==> src/rtl/clock24_pkg.sv <==
// Shared definitions for the 24-hour clock time-of-day core:
// set-mode state encoding, BCD field width/constants and BCD helpers.
package clock24_pkg;

    typedef enum logic [1:0] {
        NORMAL   = 2'd0,
        SET_HOUR = 2'd1,
        SET_MIN  = 2'd2,
        SET_SEC  = 2'd3
    } cnt24h_state_t;

    localparam int BCD_W = 8;

    localparam logic [BCD_W-1:0] BCD_59 = 8'h59;
    localparam logic [BCD_W-1:0] BCD_00 = 8'h00;

    // Convert a small integer (0..99) to packed two-digit BCD.
    function automatic logic [BCD_W-1:0] to_bcd8(input int val);
        logic [3:0] tens;
        logic [3:0] ones;
        tens = 4'(val / 10);
        ones = 4'(val % 10);
        return {tens, ones};
    endfunction

    // Digit-wise BCD increment: ones 9 -> 0 carries into tens.
    // Field wrap (59, hour max) is handled by the caller on the full value.
    function automatic logic [BCD_W-1:0] bcd_step(input logic [BCD_W-1:0] val);
        logic [BCD_W-1:0] res;
        if (val[3:0] == 4'd9) begin
            res = {val[7:4] + 4'd1, 4'd0};
        end else begin
            res = {val[7:4], val[3:0] + 4'd1};
        end
        return res;
    endfunction

endpackage

==> src/rtl/bcd60_cnt.sv <==
// Two-digit BCD modulo-60 counter used for both seconds and minutes.
// clr has priority over inc; wrap flags the 59 -> 00 transition combinationally.
module bcd60_cnt
    import clock24_pkg::*;
(
    input  logic             CLK,
    input  logic             RST,
    input  logic             inc,
    input  logic             clr,
    output logic [BCD_W-1:0] value,
    output logic             wrap
);

    logic [BCD_W-1:0] value_reg;

    // Counter register: reset/clear to 00, otherwise BCD increment with wrap at 59.
    always_ff @(posedge CLK) begin
        if (RST) begin
            value_reg <= BCD_00;
        end else if (clr) begin
            value_reg <= BCD_00;
        end else if (inc) begin
            if (value_reg == BCD_59) begin
                value_reg <= BCD_00;
            end else begin
                value_reg <= bcd_step(value_reg);
            end
        end
    end

    assign value = value_reg;
    assign wrap  = inc && (value_reg == BCD_59);

endmodule

==> src/rtl/cnt24h.sv <==
// Time-of-day core of the 24-hour clock: BCD seconds/minutes/hours advanced by
// EN1HZ, with a MODE/INC set-mode state machine (hour -> min -> sec -> normal).
// Optional feature macro: CNT24H_BLINK_EN -- when defined, BLANK blinks the
// field being edited using SIG2HZ; otherwise BLANK is tied low and SIG2HZ unused.
module cnt24h
    import clock24_pkg::*;
#(
    parameter int HOUR_MAX = 23
) (
    input  logic             CLK,
    input  logic             RST,
    input  logic             EN1HZ,
    input  logic             SIG2HZ,
    input  logic             MODE,
    input  logic             INC,
    output logic [BCD_W-1:0] SEC_BCD,
    output logic [BCD_W-1:0] MIN_BCD,
    output logic [BCD_W-1:0] HOUR_BCD,
    output logic [2:0]       BLANK,
    output logic             SETTING,
    output logic             CARRY_DAY
);

    localparam logic [BCD_W-1:0] HOUR_MAX_BCD = to_bcd8(HOUR_MAX);

    cnt24h_state_t    state_reg;
    cnt24h_state_t    state_next;
    logic             setting_comb;
    logic [2:0]       sel_mask;

    logic             sec_inc;
    logic             sec_clr;
    logic             sec_wrap;
    logic             min_inc;
    logic             min_wrap;
    logic             hour_inc;
    logic             hour_carry;
    logic [BCD_W-1:0] sec_val;
    logic [BCD_W-1:0] min_val;
    logic [BCD_W-1:0] hour_reg;
    logic             carry_day_reg;
    logic [2:0]       blank_reg;

    // State register for the set-mode sequence.
    always_ff @(posedge CLK) begin
        if (RST) begin
            state_reg <= NORMAL;
        end else begin
            state_reg <= state_next;
        end
    end

    // Next-state: each MODE pulse advances one step around the ring.
    always_comb begin
        state_next = state_reg;
        if (MODE) begin
            case (state_reg)
                NORMAL:   state_next = SET_HOUR;
                SET_HOUR: state_next = SET_MIN;
                SET_MIN:  state_next = SET_SEC;
                SET_SEC:  state_next = NORMAL;
                default:  state_next = NORMAL;
            endcase
        end
    end

    // State outputs: SETTING flag and one-hot mask of the field being edited.
    always_comb begin
        setting_comb = 1'b0;
        sel_mask     = 3'b000;
        case (state_reg)
            SET_HOUR: begin
                setting_comb = 1'b1;
                sel_mask     = 3'b100;
            end
            SET_MIN: begin
                setting_comb = 1'b1;
                sel_mask     = 3'b010;
            end
            SET_SEC: begin
                setting_comb = 1'b1;
                sel_mask     = 3'b001;
            end
            default: begin
                setting_comb = 1'b0;
                sel_mask     = 3'b000;
            end
        endcase
    end

    // Increment/clear strobes. Ticks only count in NORMAL; in set states INC
    // edits the current (pre-transition) field and never carries upward.
    assign sec_inc    = (state_reg == NORMAL) && EN1HZ;
    assign sec_clr    = (state_reg == SET_SEC) && INC;
    assign min_inc    = sec_wrap || ((state_reg == SET_MIN) && INC);
    assign hour_carry = (state_reg == NORMAL) && min_wrap;
    assign hour_inc   = hour_carry || ((state_reg == SET_HOUR) && INC);

    bcd60_cnt u_sec (
        .CLK   (CLK),
        .RST   (RST),
        .inc   (sec_inc),
        .clr   (sec_clr),
        .value (sec_val),
        .wrap  (sec_wrap)
    );

    bcd60_cnt u_min (
        .CLK   (CLK),
        .RST   (RST),
        .inc   (min_inc),
        .clr   (1'b0),
        .value (min_val),
        .wrap  (min_wrap)
    );

    // Hour counter: BCD increment, wrap from HOUR_MAX to 00 on the full value.
    always_ff @(posedge CLK) begin
        if (RST) begin
            hour_reg <= BCD_00;
        end else if (hour_inc) begin
            if (hour_reg == HOUR_MAX_BCD) begin
                hour_reg <= BCD_00;
            end else begin
                hour_reg <= bcd_step(hour_reg);
            end
        end
    end

    // Day carry: one-cycle pulse after the tick that rolls HOUR_MAX:59:59 over.
    always_ff @(posedge CLK) begin
        if (RST) begin
            carry_day_reg <= 1'b0;
        end else begin
            carry_day_reg <= hour_carry && (hour_reg == HOUR_MAX_BCD);
        end
    end

`ifdef CNT24H_BLINK_EN
    logic [2:0] blank_next;

    for (genvar gi = 0; gi < 3; gi++) begin : g_blank
        assign blank_next[gi] = sel_mask[gi] & ~SIG2HZ;
    end

    // Registered blink request for the selected field.
    always_ff @(posedge CLK) begin
        if (RST) begin
            blank_reg <= 3'b000;
        end else begin
            blank_reg <= blank_next;
        end
    end
`else
    // Blinking disabled: the field being edited is shown only via SETTING.
    logic       unused_sig2hz;
    logic [2:0] unused_sel_mask;

    assign unused_sig2hz   = SIG2HZ;
    assign unused_sel_mask = sel_mask;
    assign blank_reg       = 3'b000;
`endif

    assign SEC_BCD   = sec_val;
    assign MIN_BCD   = min_val;
    assign HOUR_BCD  = hour_reg;
    assign BLANK     = blank_reg;
    assign SETTING   = setting_comb;
    assign CARRY_DAY = carry_day_reg;

endmodule

==> config.mk <==
export PLATFORM = ihp-sg13g2
export DESIGN_NAME = cnt24h
export DESIGN_NICKNAME = d
export VERILOG_FILES = /design/src/rtl/clock24_pkg.sv /design/src/rtl/bcd60_cnt.sv /design/src/rtl/cnt24h.sv
export SDC_FILE = /design/constraint.sdc
export NUM_CORES = 1
export LEC_CHECK = 0
export BUFFER_PORTS_ARGS = -buffer_cell sg13g2_buf_2
export CORE_MARGIN = 20
export CORE_UTILIZATION = 61
export CTS_BUF_LIST = sg13g2_buf_2 sg13g2_buf_4 sg13g2_buf_8
export CTS_CLUSTER_SIZE = 4
export DETAILED_ROUTE_END_ITERATION = 6
export PLACE_DENSITY_LB_ADDON = 0.08
export SLEW_MARGIN = 20
export SYNTH_ARGS = -nofsm -noshare
export SYNTH_HDL_FRONTEND = slang
export SYNTH_SLANG_ARGS = --single-unit
export TNS_END_PERCENT = 5
==> constraint.sdc <==
create_clock -name CLK -period 3.5 [get_ports CLK]
set_input_delay 0.525 -clock CLK [delete_from_list [all_inputs] [get_ports CLK]]
set_output_delay 0.525 -clock CLK [all_outputs]
set_load 0.01 [all_outputs]
## Word-level counts from Yosys, hierarchy flattened

Index checks and enable logic that the tools add are counted.

| word-level totals | value |
|---|---|
| register bits | 27 |
| latch bits | 0 |
| memory bits (writable) | 0 |
| memory bits (read-only) | 0 |
| bits of input ports | 6 |
| word-level logic and storage cells | 50 |
| memories kept | 0 |

| cells by class | value |
|---|---|
| $add $sub $neg | 6 |
| multipliers | 0 |
| div/mod/pow operators | 0 |
| $lt $le $gt $ge | 0 |
| equality and inequality tests | 9 |
| shift-type cells | 0 |
| muxes and demuxes | 8 |
| bitwise operators | 0 |
| reductions and logical operators | 19 |

Operator list:

| operator | count |
|---|---|
| $mux W8 | 6 |
| $add A4 B1 Y4 const B | 6 |
| $eq A8 B7 Y1 const B | 2 |
| $eq A4 B4 Y1 const B | 3 |
| $eq A8 B6 Y1 const B | 1 |
| $logic_and A1 B1 Y1 | 8 |
| $pmux W2 S4 | 1 |
| $reduce_and A2 Y1 | 3 |
| $reduce_bool A2 Y1 | 3 |
| $eq A2 B2 Y1 const B | 2 |
| $reduce_or A3 Y1 | 1 |
| $eq A2 B1 Y1 const B | 1 |
| $logic_not A2 Y1 | 1 |
| $logic_or A1 B1 Y1 | 2 |
| $reduce_or A2 Y1 | 1 |
| $mux W1 | 1 |

## Depth between registers and ports, before layout

Gate-level depths: netlist of the first run.

| depth | value |
|---|---|
| word-level depth | 8 |
| gate-level depth with buffers | 7 |
| depth with buffers taken out | 7 |

## Hierarchy

A second synthesis of the first run with hierarchy kept.

| second synthesis, totals | value |
|---|---|
| cell total of the unflattened synthesis | 170 |
| area total of the unflattened synthesis | 2,703.4 um^2 |

By module, submodules not included:

| module | times used | cells each | area each (um^2) | sequential area each (um^2) |
|---|---|---|---|---|
| bcd60_cnt | 2 | 47 | 762.0 | 391.9 |
| cnt24h | 1 | 76 | 1,179.3 | 538.9 |

## Least setup slack after synthesis of the first run

OpenSTA, ideal clock, no wires.

| timing path | value |
|---|---|
| kind | input to register |
| start point | input port EN1HZ |
| end point | register hour_reg[2] (netlist: HOUR_BCD[2]) |
| data arrival time | 1,537 ps |
| required time | 3,374 ps |
| slack | 1,837 ps |
| stages on the path | 6 |
| path buffers | 0 |
| path through | nand2_1 > or4_2 > o21ai_1 > a22oi_1 > or4_1 > a21oi_1 |

| between the ends | value |
|---|---|
| longest elaborated chain between the ends | 6 |

RTL lines:

| item | line | RTL |
|---|---|---|
| from (decl) | cnt24h.sv:12 | `input logic EN1HZ,` |
| $logic_and A1 B1 Y1 | cnt24h.sv:93 | `assign sec_inc = (state_reg == NORMAL) && EN1HZ;` |
| $logic_and A1 B1 Y1 | bcd60_cnt.sv:32 | `assign wrap = inc && (value_reg == BCD_59);` |
| $logic_or A1 B1 Y1 | cnt24h.sv:95 | `assign min_inc = sec_wrap \|\| ((state_reg == SET_MIN) && INC);` |
| $logic_and A1 B1 Y1 | bcd60_cnt.sv:32 |  |
| $logic_and A1 B1 Y1 | cnt24h.sv:96 | `assign hour_carry = (state_reg == NORMAL) && min_wrap;` |
| $logic_or A1 B1 Y1 | cnt24h.sv:97 | `assign hour_inc = hour_carry \|\| ((state_reg == SET_HOUR) && INC);` |
| to (signal assigned) | cnt24h.sv:125 | `hour_reg <= bcd_step(hour_reg);` |
| to (decl) | cnt24h.sv:40 | `logic [BCD_W-1:0] hour_reg;` |

No other way between the ends.
A chain may end at the register's enable or synchronous reset.

## Final worst setup path of the first run

| timing path | value |
|---|---|
| start point | register state_reg[1] |
| end point | register hour_reg[2] (netlist: HOUR_BCD[2]) |

| between the ends | value |
|---|---|
| longest elaborated chain between the ends | 7 |

RTL lines:

| item | line | RTL |
|---|---|---|
| from (decl) | cnt24h.sv:26 | `cnt24h_state_t state_reg;` |
| from (signal assigned) | cnt24h.sv:49 | `state_reg <= state_next;` |
| $logic_not A2 Y1 | cnt24h.sv:93, cnt24h.sv:96 |  |
| $logic_and A1 B1 Y1 | cnt24h.sv:93 |  |
| $logic_and A1 B1 Y1 | bcd60_cnt.sv:32 |  |
| $logic_or A1 B1 Y1 | cnt24h.sv:95 |  |
| $logic_and A1 B1 Y1 | bcd60_cnt.sv:32 |  |
| $logic_and A1 B1 Y1 | cnt24h.sv:96 |  |
| $logic_or A1 B1 Y1 (*) | cnt24h.sv:97 |  |

Every way passes the cells marked *; elsewhere a longest branch is shown, timed or not.

==> out/qor.yml, run 1 <==
grt:
  antenna_found_initial: 0
  grt_max_degree: 9
  grt_pass1_vias: 1354
  grt_pass1_wl_mm: 8.14
  overflow: 0
  grt.total_usage_pct: 6.46
clocking:
  path_clk_slew_ns: 0.07
  cts_root_buf: "buf_2"
  clk_latency_ns: 0.20
  cts_max_path_buffers: 2
  cts_setup_buffers: 0
  cts_tree: "done"
  cts_max_level: 2
  hold_buffers: 0
  numCtsBuffers: 5
  cts.repair.resized: 0
  cts_sinks: 27
logic_synthesis:
  synth_top_cell_area_share_pct: 47.6
  yosysUniqueCellTypes: 31
  synth.area.top_cells: "dfrbpq_1 48%, nor2_1 5.0%, o21ai_1 4.9%"
  syn_area_mm2: 0.00278
  yosys_warnings: 1
  ys_seq_area_share_pct: 47.6
  ys.flop_type: "dfrbpq_1"
  synth_common_cells: "27 x dfrbpq_1, 19 x nor2_1, 15 x o21ai_1"
  synth_cells: 183
  ys_ff_latch: 27
  synth_top_cell_by_area: "dfrbpq_1"
  synth.most_common_cell: "dfrbpq_1"
  syn_avg_cell_area_um2: 15.2
sta:
  hold_ws_ns: 0.343
  setup_ws_ns: 1.76
  final_max_slew_viol_count: 0
  timing.fmax_ghz: 0.573
  hold_viol_final: 0
  period_share_pct: 49.8
  finalSetupTns_ns: 0
  rsz0062_at_grt: "false"
  fin_crit_ns: 1.74
  tightest_slew_ns: 0.445
  drv_fanout: 0
  setup_violations: 0
  worst_clock_skew_ns: 0.0107
  slew_headroom_pct: 82.2
floorplanning:
  die_x_um: 107
  die-height_um: 107
  core-area_mm2: 0.00432
  num_rows: 17
  initial_core_util_pct: 64.3
  nWellTaps: 0
  pin_count: 35
  die-area_mm2: 0.0116
critical_path:
  end_kind: "flop"
  r2r_slack_ns: 1.76
  path_max_fanout: 8
  startpoint_type: "flop"
  critPathTopFamily: "simple AND/OR/NAND/NOR gates"
  regToRegStartpoint: "state_reg[1]"
  critPathBufInv: 1
  cp.arrival_ns: 1.82
  required_ns: 3.57
  slowest_delay_ns: 0.31
  path_class: "flop to flop"
  rr_worst_depth: 7
  cp_slowest_cell: "o21ai_1"
  path_cells: "nor2_2, inv_2, or4_2, o21ai_1, a22oi_1, or4_1, a21oi_1"
  r2r_end: "HOUR_BCD[2]"
route:
  routed_wl_mm: 5.07
  antenna_left: 0
  drc: 0
  viasPerCell: 5.69
  post_drt_wl_per_cell_um: 20.7
  via_count: 1395
  drtPass1Iterations: 4
  drtIter0Drc: 60
placement:
  port_buffers: 30
  post-place-ws_ns: 1.55
  numPlacedInstances: 239
  gp_congestion: 0.508
  place_hpwl_mm: 4.12
  placed_area_mm2: 0.00324
min_path:
  hold_class: "flop to flop"
  holdPathEnd: "HOUR_BCD[7]"
  hold_path.startpoint: "HOUR_BCD[7]"
  min_path_cells: 2
final_layout:
  fin_area_mm2: 0.00329
  layout.nets: 252
  finalNonFillerCells: 245
  antenna_cells: 0
  area_growth_pct: 18.4
  drive_gt1_share_pct: 18.4
power:
  peakVddDrop_uv: 1640
  power.density_mw_per_mm2: 168
  power.leakage_nw: 74.8
job:
  drv_cap: 0
run_status:
  status: "complete, no violations"
==> per-layer routing <==
layer / track usage (%) / vias up / wire [um]
Metal2: 16.9 / 614 / 2750
Metal5: 0 / - / 0
Metal4: 0.0433 / 0 / 187
Metal3: 9.82 / 47 / 2140
Metal1: - / 734 / -
==> power by group <==
group | total (W) | switching [W] | internal (W)
clock | 0.0000899 | 0.0000602 | 0.0000297
sequential | 0.000427 | 0.00000605 | 0.000421
combinational | 0.0000343 | 0.0000207 | 0.0000136
total | 0.000551 | 0.0000870 | 0.000464
==> cells by family after synthesis <==
logic type                after synthesis  synth area share, %
AOI/OAI and AO/OA                      31                 10.9
xor gates and xnor gates               10                 5.23
buffers and inverters                  20                 4.38
DFF                                    27                 47.6
muxes                                   1                0.719
other                                   2                0.523
and+or+nand+nor                        92                 30.6
==> through the flow <==
stage	power (W)	util [%]
2_1_floorplan	0.000458	-
3_3_place_gp	0.000468	75.0
3_5_place_dp	0.000469	75.0
4_1_cts	0.000553	76.2
5_1_grt	0.000567	76.2
6_report	0.000551	76.2
==> cell usage in the layout (no fill, tap or decap), types with 2 or more instances in the layout <==
| cell | count |
|---|---|
| buf_2 | 35 |
| dfrbpq_1 | 27 |
| tiehi | 27 |
| nor2_1 | 19 |
| o21ai_1 | 15 |
| inv_1 | 14 |
| nor2b_1 | 14 |
| nand2_1 | 10 |
| nor3_1 | 10 |
| nand4_1 | 10 |
| a21oi_1 | 10 |
| nand2b_1 | 7 |
| xnor2_1 | 6 |
| nand3_1 | 5 |
| and2_1 | 4 |
| xor2_1 | 4 |
| buf_1 | 4 |
| or3_2 | 3 |
| tielo | 3 |
| a21o_1 | 2 |
| nand3b_1 | 2 |
| nor4_1 | 2 |
| a22oi_1 | 2 |
| a21oi_2 | 2 |
==> layout make-up <==
type	instances	area [um2]
clock inverter	1	5.44
timing repair buffer	34	301
sequential	27	1320
clock buffer	5	45.4
multi-input combinational	134	1320
tie	30	218
inverter	14	78.0
fill	213	1030
==> worst register-to-register path: stages, from the launching register on <==
cell and delay [ns]:
dfrbpq_1 0.26, nor2_2 0.14, inv_2 0.05, or4_2 0.29
o21ai_1 0.31, a22oi_1 0.25, or4_1 0.23, a21oi_1 0.09
==> worst max-delay path by stage <==
stage / startpoint / to / slack, ns / depth (start not counted)
6_report: state_reg[1] / HOUR_BCD[2] / 1.76 / 7
5_1_grt: state_reg[1] / HOUR_BCD[2] / 1.61 / 7
4_1_cts: state_reg[1] / HOUR_BCD[2] / 1.75 / 7
3_5_place_dp: EN1HZ / HOUR_BCD[2] / 1.55 / 7
3_3_place_gp: EN1HZ / HOUR_BCD[2] / 1.58 / 7
2_1_floorplan: EN1HZ / HOUR_BCD[2] / 1.84 / 6
Power figures use the tool's default switching activity.
==> run 2: changes to the inputs <==
- CORE_UTILIZATION: 61 -> 51
- clock period: 3.5 -> 1.45 ns (I/O delays scaled with it)
==> out/qor.yml, run 2 (same netlist as run 1, synthesis figures left out) <==
min_path:
  hold_path.startpoint: "MODE"
  hold_class: "primary input to flop"
floorplanning:
  initial_core_util_pct: 55.6  # -8.7 points
  pin_count: 35  # unchanged
  die_x_um: 114  # +5.9%
  num_rows: 18  # +1
  die-area_mm2: 0.0130  # +12%
  core-area_mm2: 0.00500  # +16%
  die-height_um: 114  # +5.9%
  nWellTaps: 0  # unchanged
grt:
  grt_pass1_wl_mm: 8.68  # +6.7%
  overflow: 0  # unchanged
  grt_pass1_vias: 1418  # +4.7%
  antenna_found_initial: 0  # unchanged
  grt_max_degree: 9  # unchanged
  grt.total_usage_pct: 6.14  # -0.32 points
sta:
  period_share_pct: 95.4  # +46 points
  final_max_slew_viol_count: 0  # unchanged
  drv_fanout: 0  # unchanged
  worst_clock_skew_ns: 0.00550  # -0.00525 ns
  fin_crit_ns: 1.38  # -0.361 ns
  slew_headroom_pct: 88.4  # +6.1 points
  finalSetupTns_ns: 0  # unchanged
  timing.fmax_ghz: 0.723  # +26%
  rsz0062_at_grt: "true"
  setup_violations: 0  # unchanged
  hold_viol_final: 0  # unchanged
  setup_ws_ns: 0.0667  # -1.69 ns
  tightest_slew_ns: 0.292  # -0.154 ns
placement:
  port_buffers: 30  # unchanged
  gp_congestion: 0.510  # +0.35%
  post-place-ws_ns: -0.00294  # -1.56 ns
  place_hpwl_mm: 4.38  # +6.5%
critical_path:
  end_kind: "flop"
  path_max_fanout: 6  # -2
  critPathBufInv: 2  # +1
  cp.arrival_ns: 1.45  # -0.37 ns
  path_cells: "nor2_2, inv_2, or4_2, o21ai_1, buf_1, a21oi_2, or3_2, a21oi_1"
  startpoint_type: "flop"
  required_ns: 1.52  # -2.05 ns
  regToRegStartpoint: "state_reg[1]"
  crit_start: "state_reg[1]"
  path_class: "flop to flop"
  critPathTopFamily: "simple AND/OR/NAND/NOR gates"
  cp_slowest_cell: "or4_2"
  slowest_delay_ns: 0.26  # -0.05 ns
route:
  via_count: 1468  # +5.2%
  routed_wl_mm: 5.54  # +9.2%
  drc: 0  # unchanged
  drtIter0Drc: 96  # +60%
  viasPerCell: 5.46  # -4.2%
  post_drt_wl_per_cell_um: 20.6  # -0.52%
  drtPass1Iterations: 4  # unchanged
  antenna_left: 0  # unchanged
final_layout:
  area_growth_pct: 26.3
  final_cell_mix: "34 x buf_2, 27 x tiehi, 26 x dfrbpq_1"
  final_common_cell: "buf_2"
  antenna_cells: 0  # unchanged
  layout.nets: 274  # +8.7%
  drive_gt1_share_pct: 19.3  # +0.96 points
clocking:
  cts_max_level: 2  # unchanged
  clk_latency_ns: 0.20  # about the same
  cts_tree: "done"
  cts_sinks: 27  # unchanged
  path_clk_slew_ns: 0.05  # -0.02 ns
  hold_buffers: 0  # unchanged
  numCtsBuffers: 5  # unchanged
  cts_max_path_buffers: 2  # unchanged
  cts_root_buf: "buf_4"
power:
  power.density_mw_per_mm2: 413  # +150%
  pwr-share-clk_pct: 21.8  # +5.5 points
  pwr-share-seq_pct: 70.9  # -6.6 points
  switching_share_pct: 16.0  # +0.19 points
  comb_power_share_pct: 7.3  # +1.1 points
  netSwitchingPower_w: 0.000232  # +170%
  p_int_w: 0.00122  # +160%
  power.leakage_nw: 108  # +45%
  peakVddDrop_uv: 4610  # +180%
run_status:
  status: "complete, no violations"
job:
  drv_cap: 0  # unchanged
==> run 2: worst paths after layout <==
kind | slack, ns | endpoint | cells past startpoint
worst min register to register | 0.34 | HOUR_BCD[6] | 2
worst min-delay path | 0.22 | state_reg[0] | 3
worst max register to register | 0.07 | HOUR_BCD[0] | 8
worst max-delay path | 0.07 | HOUR_BCD[0] | 8
==> run 2: worst reg2reg max path, delay by kind of cell (launching register included) <==
kind	cells	stage delay (ns)
and+or+nand+nor	3	0.54
AOI/OAI and AO/OA	3	0.35
DFF	1	0.19
buffers and inverters	2	0.18
==> run 2: layer usage <==
metal	routed length (um)	track usage (%)	share of wire, %
Metal2	3080	16.3	56
Metal3	2290	9.09	41
Metal4	178	0.0758	3.2
Metal5	0	0	0
==> run 2: area by class of cell <==
class / count / area [um2]
fill: 247 / 1490
multi-input combinational: 134 / 1330
sequential: 27 / 1320
timing repair buffer: 56 / 464
tie: 30 / 218
clock buffer: 7 / 90.7
inverter: 14 / 78.0
clock inverter: 1 / 5.44
==> run 2: metrics by stage <==
| stage | power, W | hold slack (ns) | utilization (%) | std cells | area (um2) |
|---|---|---|---|---|---|
| 6_report | 0.00145 | 0.224 | 70.2 | 269 | 3510 |
| 5_1_grt | 0.00150 | 0.227 | 70.2 | 269 | 3510 |
| 4_1_cts | 0.00146 | 0.217 | 69.4 | 265 | 3470 |
| 3_5_place_dp | 0.00114 | 0.329 | 67.4 | 256 | 3370 |
| 3_3_place_gp | 0.00114 | 0.310 | 67.4 | 256 | 3370 |
| 2_1_floorplan | 0.00111 | 0.316 | - | 211 | 2980 |
==> run 2: power groups by stage <==
stage / logic, W / clock network, W / registers (W)
after floorplan: 0.0000548 / 0 / 0.00105
after global placement: 0.0000963 / 0 / 0.00104
after detailed placement: 0.000100 / 0 / 0.00104
after CTS: 0.000101 / 0.000327 / 0.00103
after global routing: 0.000116 / 0.000356 / 0.00103
final: 0.000106 / 0.000317 / 0.00103
==> run 2: timing repair <==
action | in CTS | in global routing
setup endpoints to repair | 4 | 14
resized for setup | 0 | 3
pin swaps | 1 | 5
setup buffers | 1 | 4
==> run 3: changes to the inputs <==
- CAP_MARGIN: default -> 20
- CORE_MARGIN: 20 -> 30
==> out/qor.yml, run 3 (same netlist as run 1, synthesis figures left out) <==
run_status:
  status: "complete, no violations"
final_layout:
  final_cell_mix: "34 x buf_2, 27 x tiehi, 26 x dfrbpq_1"
  final_common_cell: "buf_2"
  layout.nets: 265  # -3.3%
  area_growth_pct: 24.0
  fin_util_pct: 65.3  # -4.9 points
  drive_gt1_share_pct: 20.0  # +0.67 points
  antenna_cells: 0  # unchanged
  fin_area_mm2: 0.00344  # -1.9%
sta:
  finalSetupTns_ns: 0  # unchanged
  slew_headroom_pct: 89.5  # +1.2 points
  worst_clock_skew_ns: 0.00429  # -0.00121 ns
  fin_crit_ns: 1.36  # -0.0283 ns
  setup_violations: 0  # unchanged
  tightest_slew_ns: 0.262  # -0.0297 ns
  period_share_pct: 93.5  # -2.0 points
  rsz0062_at_grt: "false"
  hold_viol_final: 0  # unchanged
  final_max_slew_viol_count: 0  # unchanged
  drv_fanout: 0  # unchanged
  timing.fmax_ghz: 0.738  # +2.1%
clocking:
  cts_max_path_buffers: 2  # unchanged
  cts_sinks: 27  # unchanged
  cts_setup_buffers: 0  # -1
  clk_latency_ns: 0.20  # about the same
  cts_root_buf: "buf_4"
  cts_tree: "done"
  numCtsBuffers: 5  # unchanged
  path_clk_slew_ns: 0.05  # about the same
  cts_max_level: 2  # unchanged
floorplanning:
  nWellTaps: 0  # unchanged
  die_x_um: 134  # +18%
  pin_count: 35  # unchanged
  initial_core_util_pct: 52.7  # -2.9 points
  core-area_mm2: 0.00527  # +5.6%
  die-height_um: 134  # +18%
  die-area_mm2: 0.0179  # +38%
  num_rows: 19  # +1
placement:
  place_hpwl_mm: 4.60  # +4.9%
  gp_congestion: 0.500  # -2.0%
  placed_area_mm2: 0.00334  # -0.86%
  port_buffers: 30  # unchanged
min_path:
  holdPathEnd: "u_min.value[5]"
  hold_path.startpoint: "RST"
  hold_class: "primary input to flop"
  min_path_cells: 2  # -1
power:
  peakVddDrop_uv: 3880  # -16%
  power.density_mw_per_mm2: 420  # +1.5%
  finalPower_w: 0.00144  # -0.41%
  power.leakage_nw: 128  # +18%
grt:
  grt_max_degree: 9  # unchanged
  grt-busiest-layer: "Metal2"
  grt_use_metal4_pct: 0  # -0.076 points
  grt_pass1_vias: 1427  # +0.63%
  grt_pass1_wl_mm: 8.83  # +1.7%
  grt.total_usage_pct: 4.45  # -1.7 points
  metal3_usage_pct: 6.81  # -2.3 points
  use_metal2_pct: 11.5  # -4.8 points
  antenna_found_initial: 0  # unchanged
  overflow: 0  # unchanged
job:
  drv_cap: 0  # unchanged
route:
  antenna_left: 0  # unchanged
  post_drt_wl_per_cell_um: 21.6  # +4.7%
  drc: 0  # unchanged
  drtPass1Iterations: 4  # unchanged
  viasPerCell: 5.60  # +2.7%
  routed_wl_mm: 5.61  # +1.2%
  via_count: 1457  # -0.75%
  drtIter0Drc: 96  # unchanged
critical_path:
  path_max_fanout: 6  # unchanged
  r2r_end: "HOUR_BCD[0]"
  regToRegStartpoint: "u_sec.value[2]"
  startpoint_type: "flop"
  cp.arrival_ns: 1.43  # -0.02 ns
  end_kind: "flop"
  rr_worst_depth: 7  # -1
  r2r_slack_ns: 0.09  # +0.03 ns
  path_class: "flop to flop"
  required_ns: 1.53  # about the same
run 3: cell count changes in the layout (fill, tap and decap cells not counted):
cell / previous run / this run
buf_1: 24 / 15
nand2_1: 10 / 9
nand2_2: 0 / 1
nor2b_1: 13 / 14
nor2b_2: 1 / 0
run 3: per-stage QoR:
stage	instances	setup WS (ns)	hold slack, ns
6_report	260	0.0949	0.193
5_1_grt	260	0.000903	0.187
4_1_cts	260	0.0592	0.189
3_5_place_dp	252	0.0380	0.331
3_3_place_gp	252	0.0815	0.312
2_1_floorplan	211	0.00461	0.316
run 3: power by group:
part	internal, W	switching (W)
clock network	0.000156	0.000158
registers	0.00102	0.00000807
logic	0.0000374	0.0000623
total	0.00122	0.000228
run 3: worst max-delay path by stage:
stage	from	end	slack, ns	cells after the start
after CTS	state_reg[0]	HOUR_BCD[0]	0.06	8
after global placement	EN1HZ	HOUR_BCD[0]	0.08	8
after detailed placement	EN1HZ	HOUR_BCD[0]	0.04	8
after global routing	u_sec.value[2]	HOUR_BCD[0]	0.0009	7
final	u_sec.value[2]	HOUR_BCD[0]	0.09	7
after floorplan	state_reg[0]	HOUR_BCD[2]	0.005	7
run 3: layer usage:
metal	up-vias	wire length, um
Metal2	644	2990
Metal5	-	0
Metal1	770	-
Metal4	0	174
Metal3	43	2450
run 3: worst max-delay path, cell delays in order (launching register included):
cell	delay [ns]
dfrbpq_1	0.21
nand2b_2	0.13
or4_2	0.26
o21ai_1	0.15
buf_2	0.12
a21oi_2	0.10
or3_2	0.19
a21oi_1	0.07
run 3: timing repair:
item / 4_1_cts / 5_1_grt
resized for setup: 0 / 3
endpoints found under the setup margin: 0 / 7
hold buffers: 0 / 0
run 3: final cells by class:
type / count / area, um2
clock buffers: 7 / 90.7
clock inverters: 1 / 5.44
fillers: 277 / 1830
inverters: 14 / 78.0
multi-input cells: 134 / 1330
flip-flops and latches: 27 / 1320
tie cells: 30 / 218
repair buffers: 47 / 399
